### src/rtl/mips_pkg.sv
// Shared opcode/funct map, bundle kind codes and loader FSM states.
package mips_pkg;

  localparam int unsigned WORD_W = 32;
  localparam int unsigned CNT_W  = 16;

  localparam logic [5:0] OP_R   = 6'd10;
  localparam logic [5:0] OP_LW  = 6'd15;
  localparam logic [5:0] OP_SW  = 6'd43;
  localparam logic [5:0] OP_BEQ = 6'd4;
  localparam logic [5:0] OP_J   = 6'd2;
  localparam logic [5:0] OP_JAL = 6'd7;

  localparam logic [5:0] FN_ADD = 6'd32;
  localparam logic [5:0] FN_SUB = 6'd34;
  localparam logic [5:0] FN_AND = 6'd36;
  localparam logic [5:0] FN_OR  = 6'd37;
  localparam logic [5:0] FN_SLT = 6'd42;

  localparam logic [2:0] KIND_R   = 3'd0;
  localparam logic [2:0] KIND_LW  = 3'd1;
  localparam logic [2:0] KIND_SW  = 3'd2;
  localparam logic [2:0] KIND_BEQ = 3'd3;
  localparam logic [2:0] KIND_J   = 3'd4;
  localparam logic [2:0] KIND_JAL = 3'd5;

  typedef enum logic [1:0] {
    ST_IDLE  = 2'd0,
    ST_LOAD  = 2'd1,
    ST_FLUSH = 2'd2,
    ST_DONE  = 2'd3
  } state_e;

  // True for the R-type functs the ALU-control decoder implements.
  function automatic logic is_alu_funct(input logic [5:0] funct);
    return (funct == FN_ADD) || (funct == FN_SUB) || (funct == FN_AND) ||
           (funct == FN_OR)  || (funct == FN_SLT);
  endfunction

endpackage

### src/rtl/instr_encoder_loader_if.sv
// Field-bundle input handshake and IMEM write port of the instruction loader.
interface instr_encoder_loader_if #(
  parameter int unsigned AW = 32
);
  logic          in_valid;
  logic          in_ready;
  logic [2:0]    in_kind;
  logic [4:0]    in_rs;
  logic [4:0]    in_rt;
  logic [4:0]    in_rd;
  logic [5:0]    in_funct;
  logic [15:0]   in_imm;
  logic [25:0]   in_target;
  logic          in_last;
  logic          imem_we;
  logic [AW-1:0] imem_addr;
  logic [31:0]   imem_wdata;

  modport master (
    output in_valid, in_kind, in_rs, in_rt, in_rd, in_funct, in_imm, in_target, in_last,
    input  in_ready, imem_we, imem_addr, imem_wdata
  );

  modport slave (
    input  in_valid, in_kind, in_rs, in_rt, in_rd, in_funct, in_imm, in_target, in_last,
    output in_ready, imem_we, imem_addr, imem_wdata
  );
endinterface

### src/rtl/instr_encoder_loader_sync_fifo.sv
// sync_fifo: single-clock FIFO with wrap-bit pointers; synchronous reset empties it.
module sync_fifo #(
  parameter int unsigned WIDTH = 32,
  parameter int unsigned DEPTH = 4
) (
  input  logic             clk,
  input  logic             rst,
  input  logic             push_i,
  input  logic [WIDTH-1:0] wdata_i,
  input  logic             pop_i,
  output logic [WIDTH-1:0] rdata_o,
  output logic             full_o,
  output logic             empty_o
);
  localparam int unsigned PW  = $clog2(DEPTH);
  localparam logic [PW:0] ONE = {{PW{1'b0}}, 1'b1};

  logic [WIDTH-1:0] mem_q [DEPTH];
  logic [PW:0]      wptr_q;
  logic [PW:0]      rptr_q;
  logic             do_push;
  logic             do_pop;

  assign full_o  = (wptr_q[PW] != rptr_q[PW]) && (wptr_q[PW-1:0] == rptr_q[PW-1:0]);
  assign empty_o = (wptr_q == rptr_q);
  assign do_push = push_i && !full_o;
  assign do_pop  = pop_i && !empty_o;
  assign rdata_o = mem_q[rptr_q[PW-1:0]];

  always_ff @(posedge clk) begin
    if (rst) begin
      wptr_q <= '0;
      rptr_q <= '0;
    end else begin
      if (do_push) wptr_q <= wptr_q + ONE;
      if (do_pop)  rptr_q <= rptr_q + ONE;
    end
  end

  // Storage needs no reset: only entries between the pointers are ever read.
  always_ff @(posedge clk) begin
    if (do_push) mem_q[wptr_q[PW-1:0]] <= wdata_i;
  end
endmodule

### src/rtl/instr_encoder_loader.sv
// Encodes instruction field bundles into 32-bit words and streams them into IMEM.
// Build macro INSTR_ENC_FUNCT_CHECK_EN: drop R-type bundles whose funct is not add/sub/and/or/slt.
module instr_encoder_loader
  import mips_pkg::*;
#(
  parameter int unsigned   DEPTH     = 4,
  parameter int unsigned   AW        = 32,
  parameter logic [AW-1:0] BASE_ADDR = '0
) (
  input  logic                  clk,
  input  logic                  rst,
  input  logic                  load_start_i,
  instr_encoder_loader_if.slave bus,
  output logic                  busy_o,
  output logic                  done_o,
  output logic                  err_o,
  output logic [CNT_W-1:0]      word_count_o
);

  state_e              state_q;
  logic                busy_q;
  logic                done_q;
  logic                err_q;
  logic                we_q;
  logic [AW-1:0]       addr_q;
  logic [AW-1:0]       next_addr_q;
  logic [WORD_W-1:0]   wdata_q;
  logic [CNT_W-1:0]    wcnt_q;

  logic                accept_c;
  logic                legal_c;
  logic                push_c;
  logic                pop_c;
  logic [WORD_W-1:0]   enc_word_c;
  logic [WORD_W-1:0]   fifo_rdata;
  logic                fifo_full;
  logic                fifo_empty;

  function automatic logic [WORD_W-1:0] encode(
    input logic [2:0]  kind,
    input logic [4:0]  rs,
    input logic [4:0]  rt,
    input logic [4:0]  rd,
    input logic [5:0]  funct,
    input logic [15:0] imm,
    input logic [25:0] target
  );
    logic [WORD_W-1:0] w;
    w = '0;
    case (kind)
      KIND_R:   w = {OP_R, rs, rt, rd, 5'b0, funct};
      KIND_LW:  w = {OP_LW, rs, rt, imm};
      KIND_SW:  w = {OP_SW, rs, rt, imm};
      KIND_BEQ: w = {OP_BEQ, rs, rt, imm};
      KIND_J:   w = {OP_J, target};
      KIND_JAL: w = {OP_JAL, target};
      default:  w = '0;
    endcase
    return w;
  endfunction

`ifdef INSTR_ENC_FUNCT_CHECK_EN
  assign legal_c = (bus.in_kind <= KIND_JAL) &&
                   ((bus.in_kind != KIND_R) || is_alu_funct(bus.in_funct));
`else
  assign legal_c = (bus.in_kind <= KIND_JAL);
`endif

  assign bus.in_ready = (state_q == ST_LOAD) && !fifo_full;
  assign accept_c     = bus.in_valid && bus.in_ready;
  assign push_c       = accept_c && legal_c;
  assign pop_c        = ((state_q == ST_LOAD) || (state_q == ST_FLUSH)) && !fifo_empty;
  assign enc_word_c   = encode(bus.in_kind, bus.in_rs, bus.in_rt, bus.in_rd,
                               bus.in_funct, bus.in_imm, bus.in_target);

  sync_fifo #(
    .WIDTH (WORD_W),
    .DEPTH (DEPTH)
  ) u_fifo (
    .clk     (clk),
    .rst     (rst),
    .push_i  (push_c),
    .wdata_i (enc_word_c),
    .pop_i   (pop_c),
    .rdata_o (fifo_rdata),
    .full_o  (fifo_full),
    .empty_o (fifo_empty)
  );

  // Session FSM plus the registered IMEM write port fed by FIFO pops.
  always_ff @(posedge clk) begin
    if (rst) begin
      state_q     <= ST_IDLE;
      busy_q      <= 1'b0;
      done_q      <= 1'b0;
      err_q       <= 1'b0;
      we_q        <= 1'b0;
      addr_q      <= '0;
      next_addr_q <= BASE_ADDR;
      wdata_q     <= '0;
      wcnt_q      <= '0;
    end else begin
      done_q <= 1'b0;
      we_q   <= pop_c;
      if (pop_c) begin
        addr_q      <= next_addr_q;
        wdata_q     <= fifo_rdata;
        next_addr_q <= next_addr_q + AW'(4);
        if (wcnt_q != {CNT_W{1'b1}}) wcnt_q <= wcnt_q + CNT_W'(1);
      end
      if (accept_c && !legal_c) err_q <= 1'b1;

      case (state_q)
        ST_IDLE: begin
          if (load_start_i) begin
            state_q     <= ST_LOAD;
            busy_q      <= 1'b1;
            next_addr_q <= BASE_ADDR;
            wcnt_q      <= '0;
            err_q       <= 1'b0;
          end
        end
        ST_LOAD: begin
          if (accept_c && bus.in_last) state_q <= ST_FLUSH;
        end
        // An empty FIFO here means the final write has already been issued.
        ST_FLUSH: begin
          if (fifo_empty) begin
            state_q <= ST_DONE;
            done_q  <= 1'b1;
          end
        end
        ST_DONE: begin
          state_q <= ST_IDLE;
          busy_q  <= 1'b0;
        end
        default: state_q <= ST_IDLE;
      endcase
    end
  end

  assign bus.imem_we    = we_q;
  assign bus.imem_addr  = addr_q;
  assign bus.imem_wdata = wdata_q;
  assign busy_o         = busy_q;
  assign done_o         = done_q;
  assign err_o          = err_q;
  assign word_count_o   = wcnt_q;

endmodule

### src/flat_wrapper.sv
// flat-port wrapper written by rule: the top's interface ports become plain ports
module instr_encoder_loader_flat import mips_pkg::*;
#(
  parameter int unsigned   DEPTH     = 4,
  parameter int unsigned   AW        = 32,
  parameter logic [AW-1:0] BASE_ADDR = '0
)
  (clk, rst, load_start_i, busy_o, done_o, err_o, word_count_o, bus_in_valid, bus_in_kind, bus_in_rs, bus_in_rt, bus_in_rd, bus_in_funct, bus_in_imm, bus_in_target, bus_in_last, bus_in_ready, bus_imem_we, bus_imem_addr, bus_imem_wdata);
  instr_encoder_loader_if #(.AW(AW)) bus_i ();
  input  logic clk;
  input  logic rst;
  input  logic load_start_i;
  output logic busy_o;
  output logic done_o;
  output logic err_o;
  output logic [CNT_W-1:0] word_count_o;
  input wire logic [$bits(bus_i.in_valid)-1:0] bus_in_valid;
  input wire logic [$bits(bus_i.in_kind)-1:0] bus_in_kind;
  input wire logic [$bits(bus_i.in_rs)-1:0] bus_in_rs;
  input wire logic [$bits(bus_i.in_rt)-1:0] bus_in_rt;
  input wire logic [$bits(bus_i.in_rd)-1:0] bus_in_rd;
  input wire logic [$bits(bus_i.in_funct)-1:0] bus_in_funct;
  input wire logic [$bits(bus_i.in_imm)-1:0] bus_in_imm;
  input wire logic [$bits(bus_i.in_target)-1:0] bus_in_target;
  input wire logic [$bits(bus_i.in_last)-1:0] bus_in_last;
  output wire logic [$bits(bus_i.in_ready)-1:0] bus_in_ready;
  output wire logic [$bits(bus_i.imem_we)-1:0] bus_imem_we;
  output wire logic [$bits(bus_i.imem_addr)-1:0] bus_imem_addr;
  output wire logic [$bits(bus_i.imem_wdata)-1:0] bus_imem_wdata;
  assign bus_i.in_valid = bus_in_valid;
  assign bus_i.in_kind = bus_in_kind;
  assign bus_i.in_rs = bus_in_rs;
  assign bus_i.in_rt = bus_in_rt;
  assign bus_i.in_rd = bus_in_rd;
  assign bus_i.in_funct = bus_in_funct;
  assign bus_i.in_imm = bus_in_imm;
  assign bus_i.in_target = bus_in_target;
  assign bus_i.in_last = bus_in_last;
  assign bus_in_ready = bus_i.in_ready;
  assign bus_imem_we = bus_i.imem_we;
  assign bus_imem_addr = bus_i.imem_addr;
  assign bus_imem_wdata = bus_i.imem_wdata;
  instr_encoder_loader #(.DEPTH(DEPTH), .AW(AW), .BASE_ADDR(BASE_ADDR)) u_core (.clk(clk), .rst(rst), .load_start_i(load_start_i), .bus(bus_i), .busy_o(busy_o), .done_o(done_o), .err_o(err_o), .word_count_o(word_count_o));
endmodule
### config.mk
export PLATFORM = asap7
export DESIGN_NAME = instr_encoder_loader_flat
export DESIGN_NICKNAME = d
export VERILOG_FILES = /design/src/rtl/mips_pkg.sv /design/src/rtl/instr_encoder_loader_if.sv /design/src/rtl/instr_encoder_loader_sync_fifo.sv /design/src/rtl/instr_encoder_loader.sv /design/src/flat_wrapper.sv
export SDC_FILE = /design/constraint.sdc
export NUM_CORES = 1
export LEC_CHECK = 0
export BUFFER_PORTS_ARGS = -buffer_cell BUFx2_ASAP7_75t_R
export CAP_MARGIN = 0
export CORE_MARGIN = 1.5
export CORE_UTILIZATION = 39
export CORNER = BC
export CTS_BUF_LIST = BUFx4_ASAP7_75t_R BUFx8_ASAP7_75t_R
export DETAILED_ROUTE_END_ITERATION = 10
export PLACE_DENSITY = 0.6
export SLEW_MARGIN = 20
export SYNTH_ARGS = -nofsm -noshare
export SYNTH_HDL_FRONTEND = slang
export SYNTH_SLANG_ARGS = --single-unit
export TNS_END_PERCENT = 10
### constraint.sdc
# times in ps, capacitances in fF
create_clock -name clk -period 200 [get_ports clk]
set_input_delay 10 -clock clk [delete_from_list [all_inputs] [get_ports clk]]
set_output_delay 10 -clock clk [all_outputs]
set_load 3 [all_outputs]
; ---- After elaboration in Yosys (flattened, before gate mapping)
; Memories as Yosys holds them, arrays and structs flattened. A register that Yosys moved wholly into a read port is not among the register bits.
; Index checks and enable logic that the tools add are counted.
; W data, S select, Z words.
[word_totals]
regBits = 92
ramBits = 128
inputBits = 71
word_cells = 71
n_memories = 1
[mem_list]
columns = name, words, word_bits, read_ports, rd_ports_with_merged_regs, wr, line
row1 = u_core.u_fifo.mem_q, 4, 32, 1, 1, 1, instr_encoder_loader_sync_fifo.sv:18  ; logic [WIDTH-1:0] mem_q [DEPTH];
[classes]
add_sub_neg = 4
order_cmp = 1
n_eq_ne = 15
mux = 20
bitwise_logic = 1
reduce_logical = 19
[ops]
columns = operator, n
row1 = $pmux W32 S6, 1
row2 = $mux W32, 3
row3 = $mux W16, 4
row4 = $add A32 B3 Y32 const B, 1
row5 = $add A16 B1 Y16 const B, 1
row6 = $ne A16 B16 Y1 const B, 1
row7 = $logic_and A1 B1 Y1, 9
row8 = $pmux W2 S4, 1
row9 = $mux W1, 7
row10 = $add A3 B1 Y3 const B, 2
row11 = $eq A3 B2 Y1 const B, 2
row12 = $eq A3 B3 Y1 const B, 2
row13 = $mux W2, 3
row14 = $eq A2 B2 Y1 const B, 2
row15 = $ne A2 B2 Y1 const B, 2
row16 = $eq A3 B1 Y1 const B, 1
row17 = $eq A3 B3 Y1, 1
row18 = $le A3 B3 Y1 const B, 1
row19 = $logic_not A1 Y1, 3
row20 = $logic_not A3 Y1, 1
row21 = $reduce_and A3 Y1, 1
row22 = $eq A2 B1 Y1 const B, 1
row23 = $eq A2 B2 Y1, 1
row24 = $logic_not A2 Y1, 1
row25 = other kinds (8), 8

; ---- Longest topological paths before layout
; Gate-level depths: netlist of run 1.
[logic_depth]
word_depth = 9
depth_mapped = 8
ltp_nobuf = 5

; ---- By module
; From an unflattened synthesis of run 1, not the netlist that was laid out.
[hier_totals]
hier_cells = 1350
area_unflattened_um2 = 172.613
[modules_own_cells]
columns = module, instances, cells_per_inst, area_per_inst_um2, seq_area_each_um2
row1 = sync_fifo, 1, 757, 95.353, 39.658
row2 = instr_encoder_loader, 1, 593, 77.259, 33.242

; ---- Least setup slack after synthesis of run 1
; OpenSTA, ideal clock, no wires.
[synth_timing]
kind = register to register
from = reg u_core.next_addr_q[12]
to = reg u_core.next_addr_q[26]
setup_ps = 14.9
arrival_time_ps = 209.2
slack_ps = -24.1
stages_incl_launch_ff = 7
n_path_buf = 1
path_cell_list = DFFHQNx1 > OR4x2 > OR5x1 > BUFx3 > OR5x1 > XOR2x2 > AND2x4
[synth_via]
elab_chain_len = 4
[synth_lines]
columns = item, line
row1 = start: declaration, instr_encoder_loader.sv:26  ; logic [AW-1:0] next_addr_q;
row2 = start signal: assignment, instr_encoder_loader.sv:108  ; next_addr_q <= next_addr_q + AW'(4);
row3 = $add A32 B3 Y32 (*), instr_encoder_loader.sv:108
row4 = $mux W32 (*), instr_encoder_loader.sv:105  ; if (pop_c) begin
row5 = $mux W32, instr_encoder_loader.sv:115  ; if (load_start_i) begin
row6 = $mux W32 (*), instr_encoder_loader.sv:113  ; case (state_q)
; Mark *: on every way between the ends. The rest lies on a longest branch, timed or not.
; A chain may end at the register's enable or synchronous reset.

; ---- Final worst setup path of run 1
[layout_timing]
from = reg u_core.u_fifo.rptr_q[0]
to = out bus_in_ready
[layout_via]
elab_chain_len = 4
[layout_lines]
columns = item, line
row1 = start: declaration, instr_encoder_loader_sync_fifo.sv:20  ; logic [PW:0] rptr_q;
row2 = start signal: assignment, instr_encoder_loader_sync_fifo.sv:36  ; if (do_pop) rptr_q <= rptr_q + ONE;
row3 = $eq A2 B2 Y1, instr_encoder_loader_sync_fifo.sv:24  ; assign full_o = (wptr_q[PW] != rptr_q[PW]) && (wptr_q[PW-1:0] == rptr_q[PW-1:0]);
row4 = $logic_and A1 B1 Y1, instr_encoder_loader_sync_fifo.sv:24
row5 = $logic_not A1 Y1, instr_encoder_loader.sv:69  ; assign bus.in_ready = (state_q == ST_LOAD) && !fifo_full;
row6 = $logic_and A1 B1 Y1, instr_encoder_loader.sv:69
row7 = end: declaration, flat_wrapper.sv:26  ; output wire logic [$bits(bus_i.in_ready)-1:0] bus_in_ready;
; No other way between the ends.

==> impl_metrics.toml, run 1 <==
[synth]
synth_top_flop_cell = "DFFHQNx1"
netlist_area_um2 = 163.8
synth-simple-area-share_pct = 20.54
synthCells = 1225
synth_top_area_cell = "DFFHQNx1"
yosys.area_share.xor_xnor_pct = 3.062
async_reset_ff_share_pct = 0
synth_warnings = 1
syn_area_per_cell_um2 = 0.1337
yosysMostFrequentCell = "DFFHQNx1"
synth-compound-area-share_pct = 25.20
yosysTopAreaCellShare_pct = 43.26
synth_commonest_cells = "DFFHQNx1, NAND2x1, OA21x2"
synth_fa_ha_area_share_pct = 0
synth_seq_cells = 243
synthTopCellsByArea = "DFFHQNx1, NAND2x1, OA21x2"
synth_comb_area_leader = "compound AO/OA/AOI/OAI gates"
yosysSeqAreaShare_pct = 43.26
yosysUniqueCellTypes = 37

[final_layout]
n_antenna_cell = 0
finish.utilization_pct = 49.19
final_layout_size_suffix_gt1_share_pct = 51.85
fin_nets = 1670
synthToLayoutAreaGrowth_pct = 24.47

[routing]
post_drt_wl_per_cell_um = 2.136
routed_wl_mm = 3.777
route.m3.wl_mm = 1.820
num_vias = 12300
drt-pass1-iter-count = 4
m4_length_um = 300
postRouteAntennaNets = 0
drt_iter0_drc = 217
route.detailed.drc = 0
m2_length_mm = 1.538
viasPerCell = 6.957

[clock_tree]
cts_tree = "built"
clock_latency_ps = 75
clock-root-buffer = "BUFx4"
numClockSinks = 243
clk_pin_slew_ps = 13
cts_inserted_buffers = 28
clk_path_buf_depth = 3
cts_max_level = 1

[place]
pre_cts_slack_ps = -18.95
place.gp.congestion = 0.5519
io_buffers = 152
dp_hpwl_mm = 2.551

[setup_path]
cpLargestDelayFamily = "flip-flops"
path_cells = "XOR2x2 > BUFx3 > OR3x1 > AND3x1 > BUFx3"
r2r-start = "u_core.u_fifo.rptr_q[0]"
endpoint_kind = "output port"
worst_path_max_delay_cell = "DFFHQNx2"
rr_worst_depth = 7
arrival_ps = 207
cp.required_ps = 190
r2r_setup_slack_ps = -16
max_stage_delay_ps = 43
worst_path_most_repeated_cell = "BUFx3"
reg2reg_to = "u_core.word_count_o[14]"
crit_fanout = 2
crit_buf_inv = 2
cp-start-kind = "register"
critPathKind = "reg2out"

[power]
p_seq_share_pct = 45.8
p_comb_share_pct = 24.1
p_clk_share_pct = 30.1
power.internal_w = 0.003993
p_per_area_nw_per_um2 = 26100
p_sw_w = 0.001327
p_leak_nw = 141.8
swShare_pct = 24.95
max-vdd-ir-drop_mv = 9.330

[timing]
tightest_slew_ps = 82.91
setup-tns-final_ps = -240.2
relSlewSlack_pct = 74.09
final_hold_viol_count = 0
fin_crit_ps = 217.2
maxSlewViolCount = 0
fin_worst_skew_ps = 6.395
final.setup.worst_slack_ps = -17.16
max_freq_ghz = 4.605
setup_violations = 60
fin_crit_sh_pct = 108.6
rsz0062_at_grt = "yes"

[worst_hold_path]
min_path_type = "in2reg"
hp-start = "bus_in_target[10]"
hold_end = "u_core.u_fifo.mem_q[1][10]"
holdPathStages = 6

[global_routing]
grt_pass1_wl_mm = 5.920
grt_overflow = 0
grt_pass1_vias = 11410
grt_max_degree = 43
grtUsageTotal_pct = 8.084

[status]
status = "finished with violations"
violations = "setup timing"

[floorplan]
rows = 75
fp.dieArea_um2 = 551.9
die_h_um = 23.49
core_um2 = 414.4
start_util_pct = 39.52
die_x_um = 23.49
boundaryPins = 156

[run]
cap_violations = 0
## placed cells by master (no fill, tap or decap), types with 4 or more instances in the layout
cell / n
AND2x2: 59
AND3x1: 24
AND5x1: 4
AO21x1: 40
AO22x1: 21
AO32x1: 16
AOI211x1: 31
AOI21x1: 6
BUFx2: 325
BUFx3: 83
BUFx4: 12
BUFx6f: 27
BUFx8: 36
DFFHQNx1: 240
INVx1: 124
NAND2x1: 162
NAND2x2: 5
NOR2x1: 6
OA211x2: 96
OA21x2: 136
OAI21x1: 11
OR2x2: 10
OR3x1: 57
OR4x1: 16
OR5x1: 9
XNOR2x2: 10
XOR2x2: 18
## repair_timing
action                                 CTS  global route
hold buffers                           172             2
setup buffers                            7             0
setup endpoints to repair              136           206
endpoints found under the hold margin  186             6
gates resized for setup                 14             7
pin swaps                               20            27
## worst min-delay path: stages
cell	delay, ps
BUFx2	11
BUFx2	12
BUFx2	12
AO32x1	14
BUFx2	16
OA21x2	17
## layer usage
layer / global-route usage [%] / part of all wire [%] / vias to the layer above
M2: 18.65 / 41 / 6698
M3: 16.55 / 48 / 548
M7: 0 / 0 / -
M5: 1.764 / 3.1 / 0
M6: 0 / 0 / 0
M1: - / - / 4928
M4: 2.288 / 7.9 / 126
## metrics by stage
step	instance area (µm²)	power (W)	instances	hold slack, ps
finish	203.9	0.005321	1768	5.018
global route	203.9	0.005482	1768	0.05488
CTS	203.5	0.005343	1766	0.004663
detailed placement	182.4	0.003680	1538	42.87
global placement	182.4	0.003674	1538	43.19
floorplan	164.0	0.003483	1227	21.14
## how the worst max path moves through the flow
| stage | depth (start not counted) | end | startpoint | slack [ps] |
|---|---|---|---|---|
| 4_1_cts | 5 | bus_in_ready | u_core.u_fifo.rptr_q[0] | -22 |
| 3_5_place_dp | 5 | u_core.next_addr_q[26] | u_core.next_addr_q[12] | -19 |
| 6_report | 5 | bus_in_ready | u_core.u_fifo.rptr_q[0] | -17 |
| 2_1_floorplan | 6 | u_core.next_addr_q[26] | u_core.next_addr_q[12] | -21 |
| 3_3_place_gp | 5 | u_core.next_addr_q[26] | u_core.next_addr_q[12] | -20 |
| 5_1_grt | 5 | bus_in_ready | u_core.u_fifo.wptr_q[0] | -29 |
## sequential cells by signal (all words and copies together), names as in the netlist, 2 cells and up
name and flops:
u_core.word_count_o 16, u_core.u_fifo.mem_q 124, u_core.next_addr_q 30, u_core.u_fifo.rptr_q 3, u_core.u_fifo.wptr_q 3, u_core.bus.imem_wdata 31
u_core.bus.imem_addr 30, u_core.state_q 2
## area by class of cell
class                           count  area [µm²]
Clock buffer                       48       7.523
Multi-Input combinational cell    760       80.16
Tie cell                            3      0.1312
Fill cell                        2065       210.6
Clock inverter                      1     0.05832
Inverter                          125       5.482
Sequential cell                   243       70.90
Timing Repair Buffer              438       35.24
Tap cell                          150       4.374
## logic make-up (layout without fill, tap and decap cells)
group	count (synthesis)	in the layout
AND/OR/NAND/NOR	369	369
other	1	3
AO/OA/AOI/OAI	360	360
flip-flops	243	243
buffers and inverters	221	612
XOR/XNOR	31	31
## power groups by stage
stage	clock network [W]	registers (W)	logic, W
final	0.00160	0.00244	0.00128
after global routing	0.00168	0.00245	0.00134
after CTS	0.00162	0.00244	0.00128
after detailed placement	0	0.00250	0.00118
after global placement	0	0.00250	0.00118
after floorplan	0	0.00249	0.000995
Power figures use the tool's default switching activity.
==> run 2, diff against run 1 <==
--- a/config.mk
+++ b/config.mk
@@ -13,6 +13,7 @@
 export CTS_BUF_LIST = BUFx4_ASAP7_75t_R BUFx8_ASAP7_75t_R
 export DETAILED_ROUTE_END_ITERATION = 10
 export PLACE_DENSITY = 0.6
+export RECOVER_POWER = 50
 export SLEW_MARGIN = 20
 export SYNTH_ARGS = -nofsm -noshare
 export SYNTH_HDL_FRONTEND = slang
==> run 2 against run 1 <==
Against the previous run:
- the run still ends with setup timing unresolved
- count of clock-buffer cells in the layout unchanged
- via count about the same
- hold slack unchanged
- final area about the same
- register-to-register slack about the same
- wire length unchanged
==> impl_metrics.toml, run 2 (synthesized netlist as in run 1, its figures left out) <==
[timing]
relSlewSlack_pct = 74.09
final_hold_viol_count = 0
tightest_slew_ps = 82.91
fin_worst_skew_ps = 6.395
final.setup.worst_slack_ps = -17.16
rsz0062_at_grt = "yes"
setup_violations = 60
max_freq_ghz = 4.605
maxSlewViolCount = 0
fin_crit_ps = 217.2
fin_crit_sh_pct = 108.6

[place]
place.gp.congestion = 0.5519
io_buffers = 152
placed_area_um2 = 182.4
pre_cts_slack_ps = -18.95
dp_hpwl_mm = 2.551
placed_cells = 1538

[routing]
route.detailed.drc = 0
post_drt_wl_per_cell_um = 2.136
drt-pass1-iter-count = 4
drt_iter0_drc = 217
viasPerCell = 6.959
route.m3.wl_mm = 1.821
m2_length_mm = 1.537
postRouteAntennaNets = 0
m4_length_um = 300
num_vias = 12300
routed_wl_mm = 3.777

[power]
power.internal_w = 0.003993
p_seq_share_pct = 45.8
p_leak_nw = 141.8
swShare_pct = 24.95
p_clk_share_pct = 30.1
p_per_area_nw_per_um2 = 26100
max-vdd-ir-drop_mv = 9.326
p_comb_share_pct = 24.1
p_sw_w = 0.001327

[clock_tree]
clock_latency_ps = 75
cts_tree = "built"
clock-root-buffer = "BUFx4"
cts_max_level = 1
clk_path_buf_depth = 3
clk_pin_slew_ps = 13
cts_inserted_buffers = 28
numClockSinks = 243

[final_layout]
n_antenna_cell = 0
layout_common_cells = "BUFx2, DFFHQNx1, NAND2x1"
stdcell_count = 1768
fin_nets = 1670
layout_commonest_cell = "BUFx2"
synthToLayoutAreaGrowth_pct = 24.46
stdcell_area_um2 = 203.9
final_layout_size_suffix_gt1_share_pct = 51.85
largest_register_ff_count = 124

[floorplan]
fp.dieArea_um2 = 551.9
die_x_um = 23.49
boundaryPins = 156
start_util_pct = 39.52
core_um2 = 414.4
rows = 75
die_h_um = 23.49

[setup_path]
cp-start-kind = "register"
worst_path_most_repeated_cell = "BUFx3"
max_stage_delay_ps = 43
endpoint_kind = "output port"
path_cells = "XOR2x2 > BUFx3 > OR3x1 > AND3x1 > BUFx3"
critPathKind = "reg2out"
cp.required_ps = 190
arrival_ps = 207
worst_path_max_delay_cell = "DFFHQNx2"
crit_fanout = 2

[status]
violations = "setup timing"
status = "finished with violations"

[worst_hold_path]
min_path_type = "in2reg"

[global_routing]
grt_pass1_vias = 11410
grt_pass1_wl_mm = 5.920
grt_overflow = 0
grtUsageTotal_pct = 8.084
grt_max_degree = 43

[run]
cap_violations = 0
## run 2: per-layer routing
| layer | GRT usage [%] | vias to the layer above | share of wire [%] |
|---|---|---|---|
| M2 | 18.65 | 6700 | 41 |
| M3 | 16.55 | 550 | 48 |
| M6 | 0 | 0 | 0 |
| M1 | - | 4928 | - |
| M4 | 2.288 | 126 | 7.9 |
| M5 | 1.764 | 0 | 3.1 |
| M7 | 0 | - | 0 |
## run 2: area by class of cell
| cell class | count | area (µm²) |
|---|---|---|
| fillers | 2064 | 210.6 |
| multi-input cells | 760 | 80.16 |
| flip-flops and latches | 243 | 70.90 |
| repair buffers | 438 | 35.23 |
| clock buffers | 48 | 7.523 |
| inverters | 125 | 5.482 |
| well taps | 150 | 4.374 |
| tie cells | 3 | 0.1312 |
| clock inverters | 1 | 0.05832 |
## run 2: power groups by stage
stage	Clock, W	Combinational (W)	Sequential, W
after CTS	0.00162	0.00128	0.00244
after global routing	0.00168	0.00134	0.00245
final	0.00160	0.00128	0.00244
after detailed placement	0	0.00118	0.00250
after global placement	0	0.00118	0.00250
after floorplan	0	0.000995	0.00249
## run 2: final timing paths
| kind | from | to | slack, ps | cells after the start |
|---|---|---|---|---|
| setup / recovery | u_core.u_fifo.rptr_q[0] | bus_in_ready | -17 | 5 |
| hold / removal | bus_in_target[10] | u_core.u_fifo.mem_q[1][10] | 5 | 6 |
| setup reg to reg | u_core.u_fifo.rptr_q[0] | u_core.word_count_o[14] | -16 | 7 |
| hold reg to reg | u_core.u_fifo.mem_q[1][22] | u_core.u_fifo.mem_q[1][22] | 44 | 2 |
## run 2: repair_timing
| action | in CTS | in global routing |
|---|---|---|
| gates resized for setup | 14 | 7 |
| hold buffers | 172 | 2 |
| endpoints found under the setup margin | 136 | 206 |
| pin swaps | 20 | 27 |
| hold endpoints to repair | 186 | 6 |
| setup buffers | 7 | 0 |
## run 2: worst max-delay path: cells and delay by family, from the launching register on
family / cells / cell delay, ps
buffers and inverters: 2 / 30
DFF: 1 / 43
and+or+nand+nor: 2 / 32
xor gates and xnor gates: 1 / 27
## run 2: per-stage QoR
stage	TNS [ps]	total power, W	util [%]	hold WS [ps]
floorplan	-436.4	0.003483	-	21.14
global placement	-627.6	0.003674	44.01	43.19
detailed placement	-834.3	0.003680	44.01	42.87
CTS	-178.3	0.005343	49.10	0.004663
global route	-893.9	0.005481	49.19	0.05488
finish	-248.2	0.005320	49.19	5.018
==> run 3, diff against run 2 <==
--- a/config.mk
+++ b/config.mk
@@ -12,8 +12,10 @@
 export CORNER = BC
 export CTS_BUF_LIST = BUFx4_ASAP7_75t_R BUFx8_ASAP7_75t_R
 export DETAILED_ROUTE_END_ITERATION = 10
+export GPL_TIMING_DRIVEN = 0
 export PLACE_DENSITY = 0.6
 export RECOVER_POWER = 50
+export SKIP_LAST_GASP = 1
 export SLEW_MARGIN = 20
 export SYNTH_ARGS = -nofsm -noshare
 export SYNTH_HDL_FRONTEND = slang
==> run 3 against run 2 <==
Against the previous run:
- the run still ends with setup timing unresolved
- via count grew 3.3%
- global-route usage grew 0.79 points
- maximum frequency is essentially flat
- clock power shrank 3%
- cell count grew 0.23%
- setup slack gained 0.054 ps
- largest cell class unchanged
==> impl_metrics.toml, run 3 (synthesized netlist as in run 1, its figures left out) <==
[global_routing]
grt_max_degree = 14
grtUsageTotal_pct = 8.875
grt_pass1_wl_mm = 6.348
grt_overflow = 0
grt_pass1_vias = 11770

[setup_path]
arrival_ps = 289
cp-start-kind = "register"
r2r_setup_slack_ps = -17
crit_fanout = 10
reg2reg_to = "u_core.next_addr_q[27]"
rr_worst_depth = 7
endpoint_kind = "register"
critPathKind = "reg2reg"
r2r-start = "u_core.u_fifo.wptr_q[2]"
cp.required_ps = 272

[timing]
tightest_slew_ps = 61.53
max_freq_ghz = 4.606
final_hold_viol_count = 0
hold_ws_ps = 4.740
rsz0062_at_grt = "yes"
setup_violations = 215
relSlewSlack_pct = 80.77
maxSlewViolCount = 0
fin_worst_skew_ps = 5.459
fin_crit_ps = 217.1
fin_crit_sh_pct = 108.6
final.setup.worst_slack_ps = -17.11

[routing]
routed_wl_mm = 4.183
num_vias = 12720
route.detailed.drc = 0
viasPerCell = 7.176
post_drt_wl_per_cell_um = 2.361
drt-pass1-iter-count = 4
drt_iter0_drc = 224
postRouteAntennaNets = 0

[final_layout]
stdcell_area_um2 = 202.1
layout_common_cells = "BUFx2, DFFHQNx1, NAND2x1"
final_layout_size_suffix_gt1_share_pct = 51.85
synthToLayoutAreaGrowth_pct = 23.37
largest_register_ff_count = 124
n_antenna_cell = 0
layout_commonest_cell = "BUFx2"
fin_nets = 1676

[floorplan]
start_util_pct = 39.52
boundaryPins = 156
die_h_um = 23.49
core_um2 = 414.4
rows = 75
fp.dieArea_um2 = 551.9
die_x_um = 23.49

[power]
p_per_area_nw_per_um2 = 26140
power_w = 0.005282
max-vdd-ir-drop_mv = 7.604
p_leak_nw = 137.5

[clock_tree]
cts_tree = "built"
numClockSinks = 243
cts_inserted_buffers = 29
clk_pin_slew_ps = 12
clock_latency_ps = 75
cts_max_level = 1
clk_path_buf_depth = 3
clock-root-buffer = "BUFx4"

[status]
violations = "setup timing"
status = "finished with violations"

[place]
io_buffers = 151
placed_area_um2 = 179.3
dp_hpwl_mm = 2.903
pre_cts_slack_ps = -29.22
place.gp.congestion = 0.5658

[run]
cap_violations = 0

[worst_hold_path]
holdPathStages = 6
hp-start = "bus_in_target[8]"
min_path_type = "in2reg"
hold_end = "u_core.u_fifo.mem_q[1][8]"
run 3: cell type report:
type | instances | area [µm²]
well taps | 150 | 4.374
clock inverters | 1 | 0.08748
tie cells | 3 | 0.1312
inverters | 125 | 5.468
multi-input cells | 761 | 80.03
fillers | 2173 | 212.4
clock buffers | 47 | 7.203
plain buffers | 95 | 7.815
repair buffers | 347 | 25.97
flip-flops and latches | 243 | 70.99
run 3: critical path: stages (launching register included):
cell and delay [ps]:
DFFHQNx1 45, XNOR2x2 32, BUFx6f 14, AO31x2 22, OR3x1 30, BUFx3 26
OR4x1 28, AND3x1 13
run 3: per-stage QoR:
step | setup TNS [ps] | utilization (%) | std cells
6_report | -2013 | 48.76 | 1772
5_1_grt | -3381 | 48.76 | 1772
4_1_cts | -1082 | 48.66 | 1768
3_5_place_dp | -3796 | 43.27 | 1528
3_3_place_gp | -3656 | 43.27 | 1528
2_1_floorplan | -436.4 | - | 1227
run 3: worst max-delay path by stage:
stage / cells after the start / startpoint / slack (ps) / end
floorplan: 6 / u_core.next_addr_q[12] / -21 / u_core.next_addr_q[26]
global placement: 5 / u_core.u_fifo.wptr_q[0] / -29 / u_core.bus.imem_wdata[9]
detailed placement: 6 / u_core.next_addr_q[12] / -29 / u_core.next_addr_q[26]
CTS: 5 / u_core.u_fifo.rptr_q[1] / -20 / bus_in_ready
global route: 4 / u_core.u_fifo.wptr_q[2] / -25 / bus_in_ready
finish: 7 / u_core.u_fifo.wptr_q[2] / -17 / u_core.next_addr_q[27]
run 3: power breakdown:
group	internal [W]	switching, W	total [W]
Combinational	0.000748	0.000530	0.00128
Sequential	0.00228	0.000159	0.00244
Clock	0.000911	0.000654	0.00156
run 3: per-layer routing:
layer / part of all wire [%] / vias up / track usage, % / wire length [µm]
M1: - / 4938 / - / -
M2: 39 / 6958 / 20.24 / 1643
M3: 48 / 690 / 18.28 / 2011
M4: 9.1 / 130 / 2.420 / 380
M5: 3.5 / 0 / 2.130 / 147
M6: 0 / 0 / 0 / 0
M7: 0 / - / 0 / 0
run 3: timing repair:
| item | 4_1_cts | 5_1_grt |
|---|---|---|
| setup buffers | 26 | 2 |
| pin swaps | 8 | 3 |
| setup endpoints to repair | 211 | 226 |
| gates cloned | 5 | 0 |
| gates resized for setup | 26 | 5 |
| hold buffers | 161 | 3 |
| hold endpoints to repair | 172 | 6 |
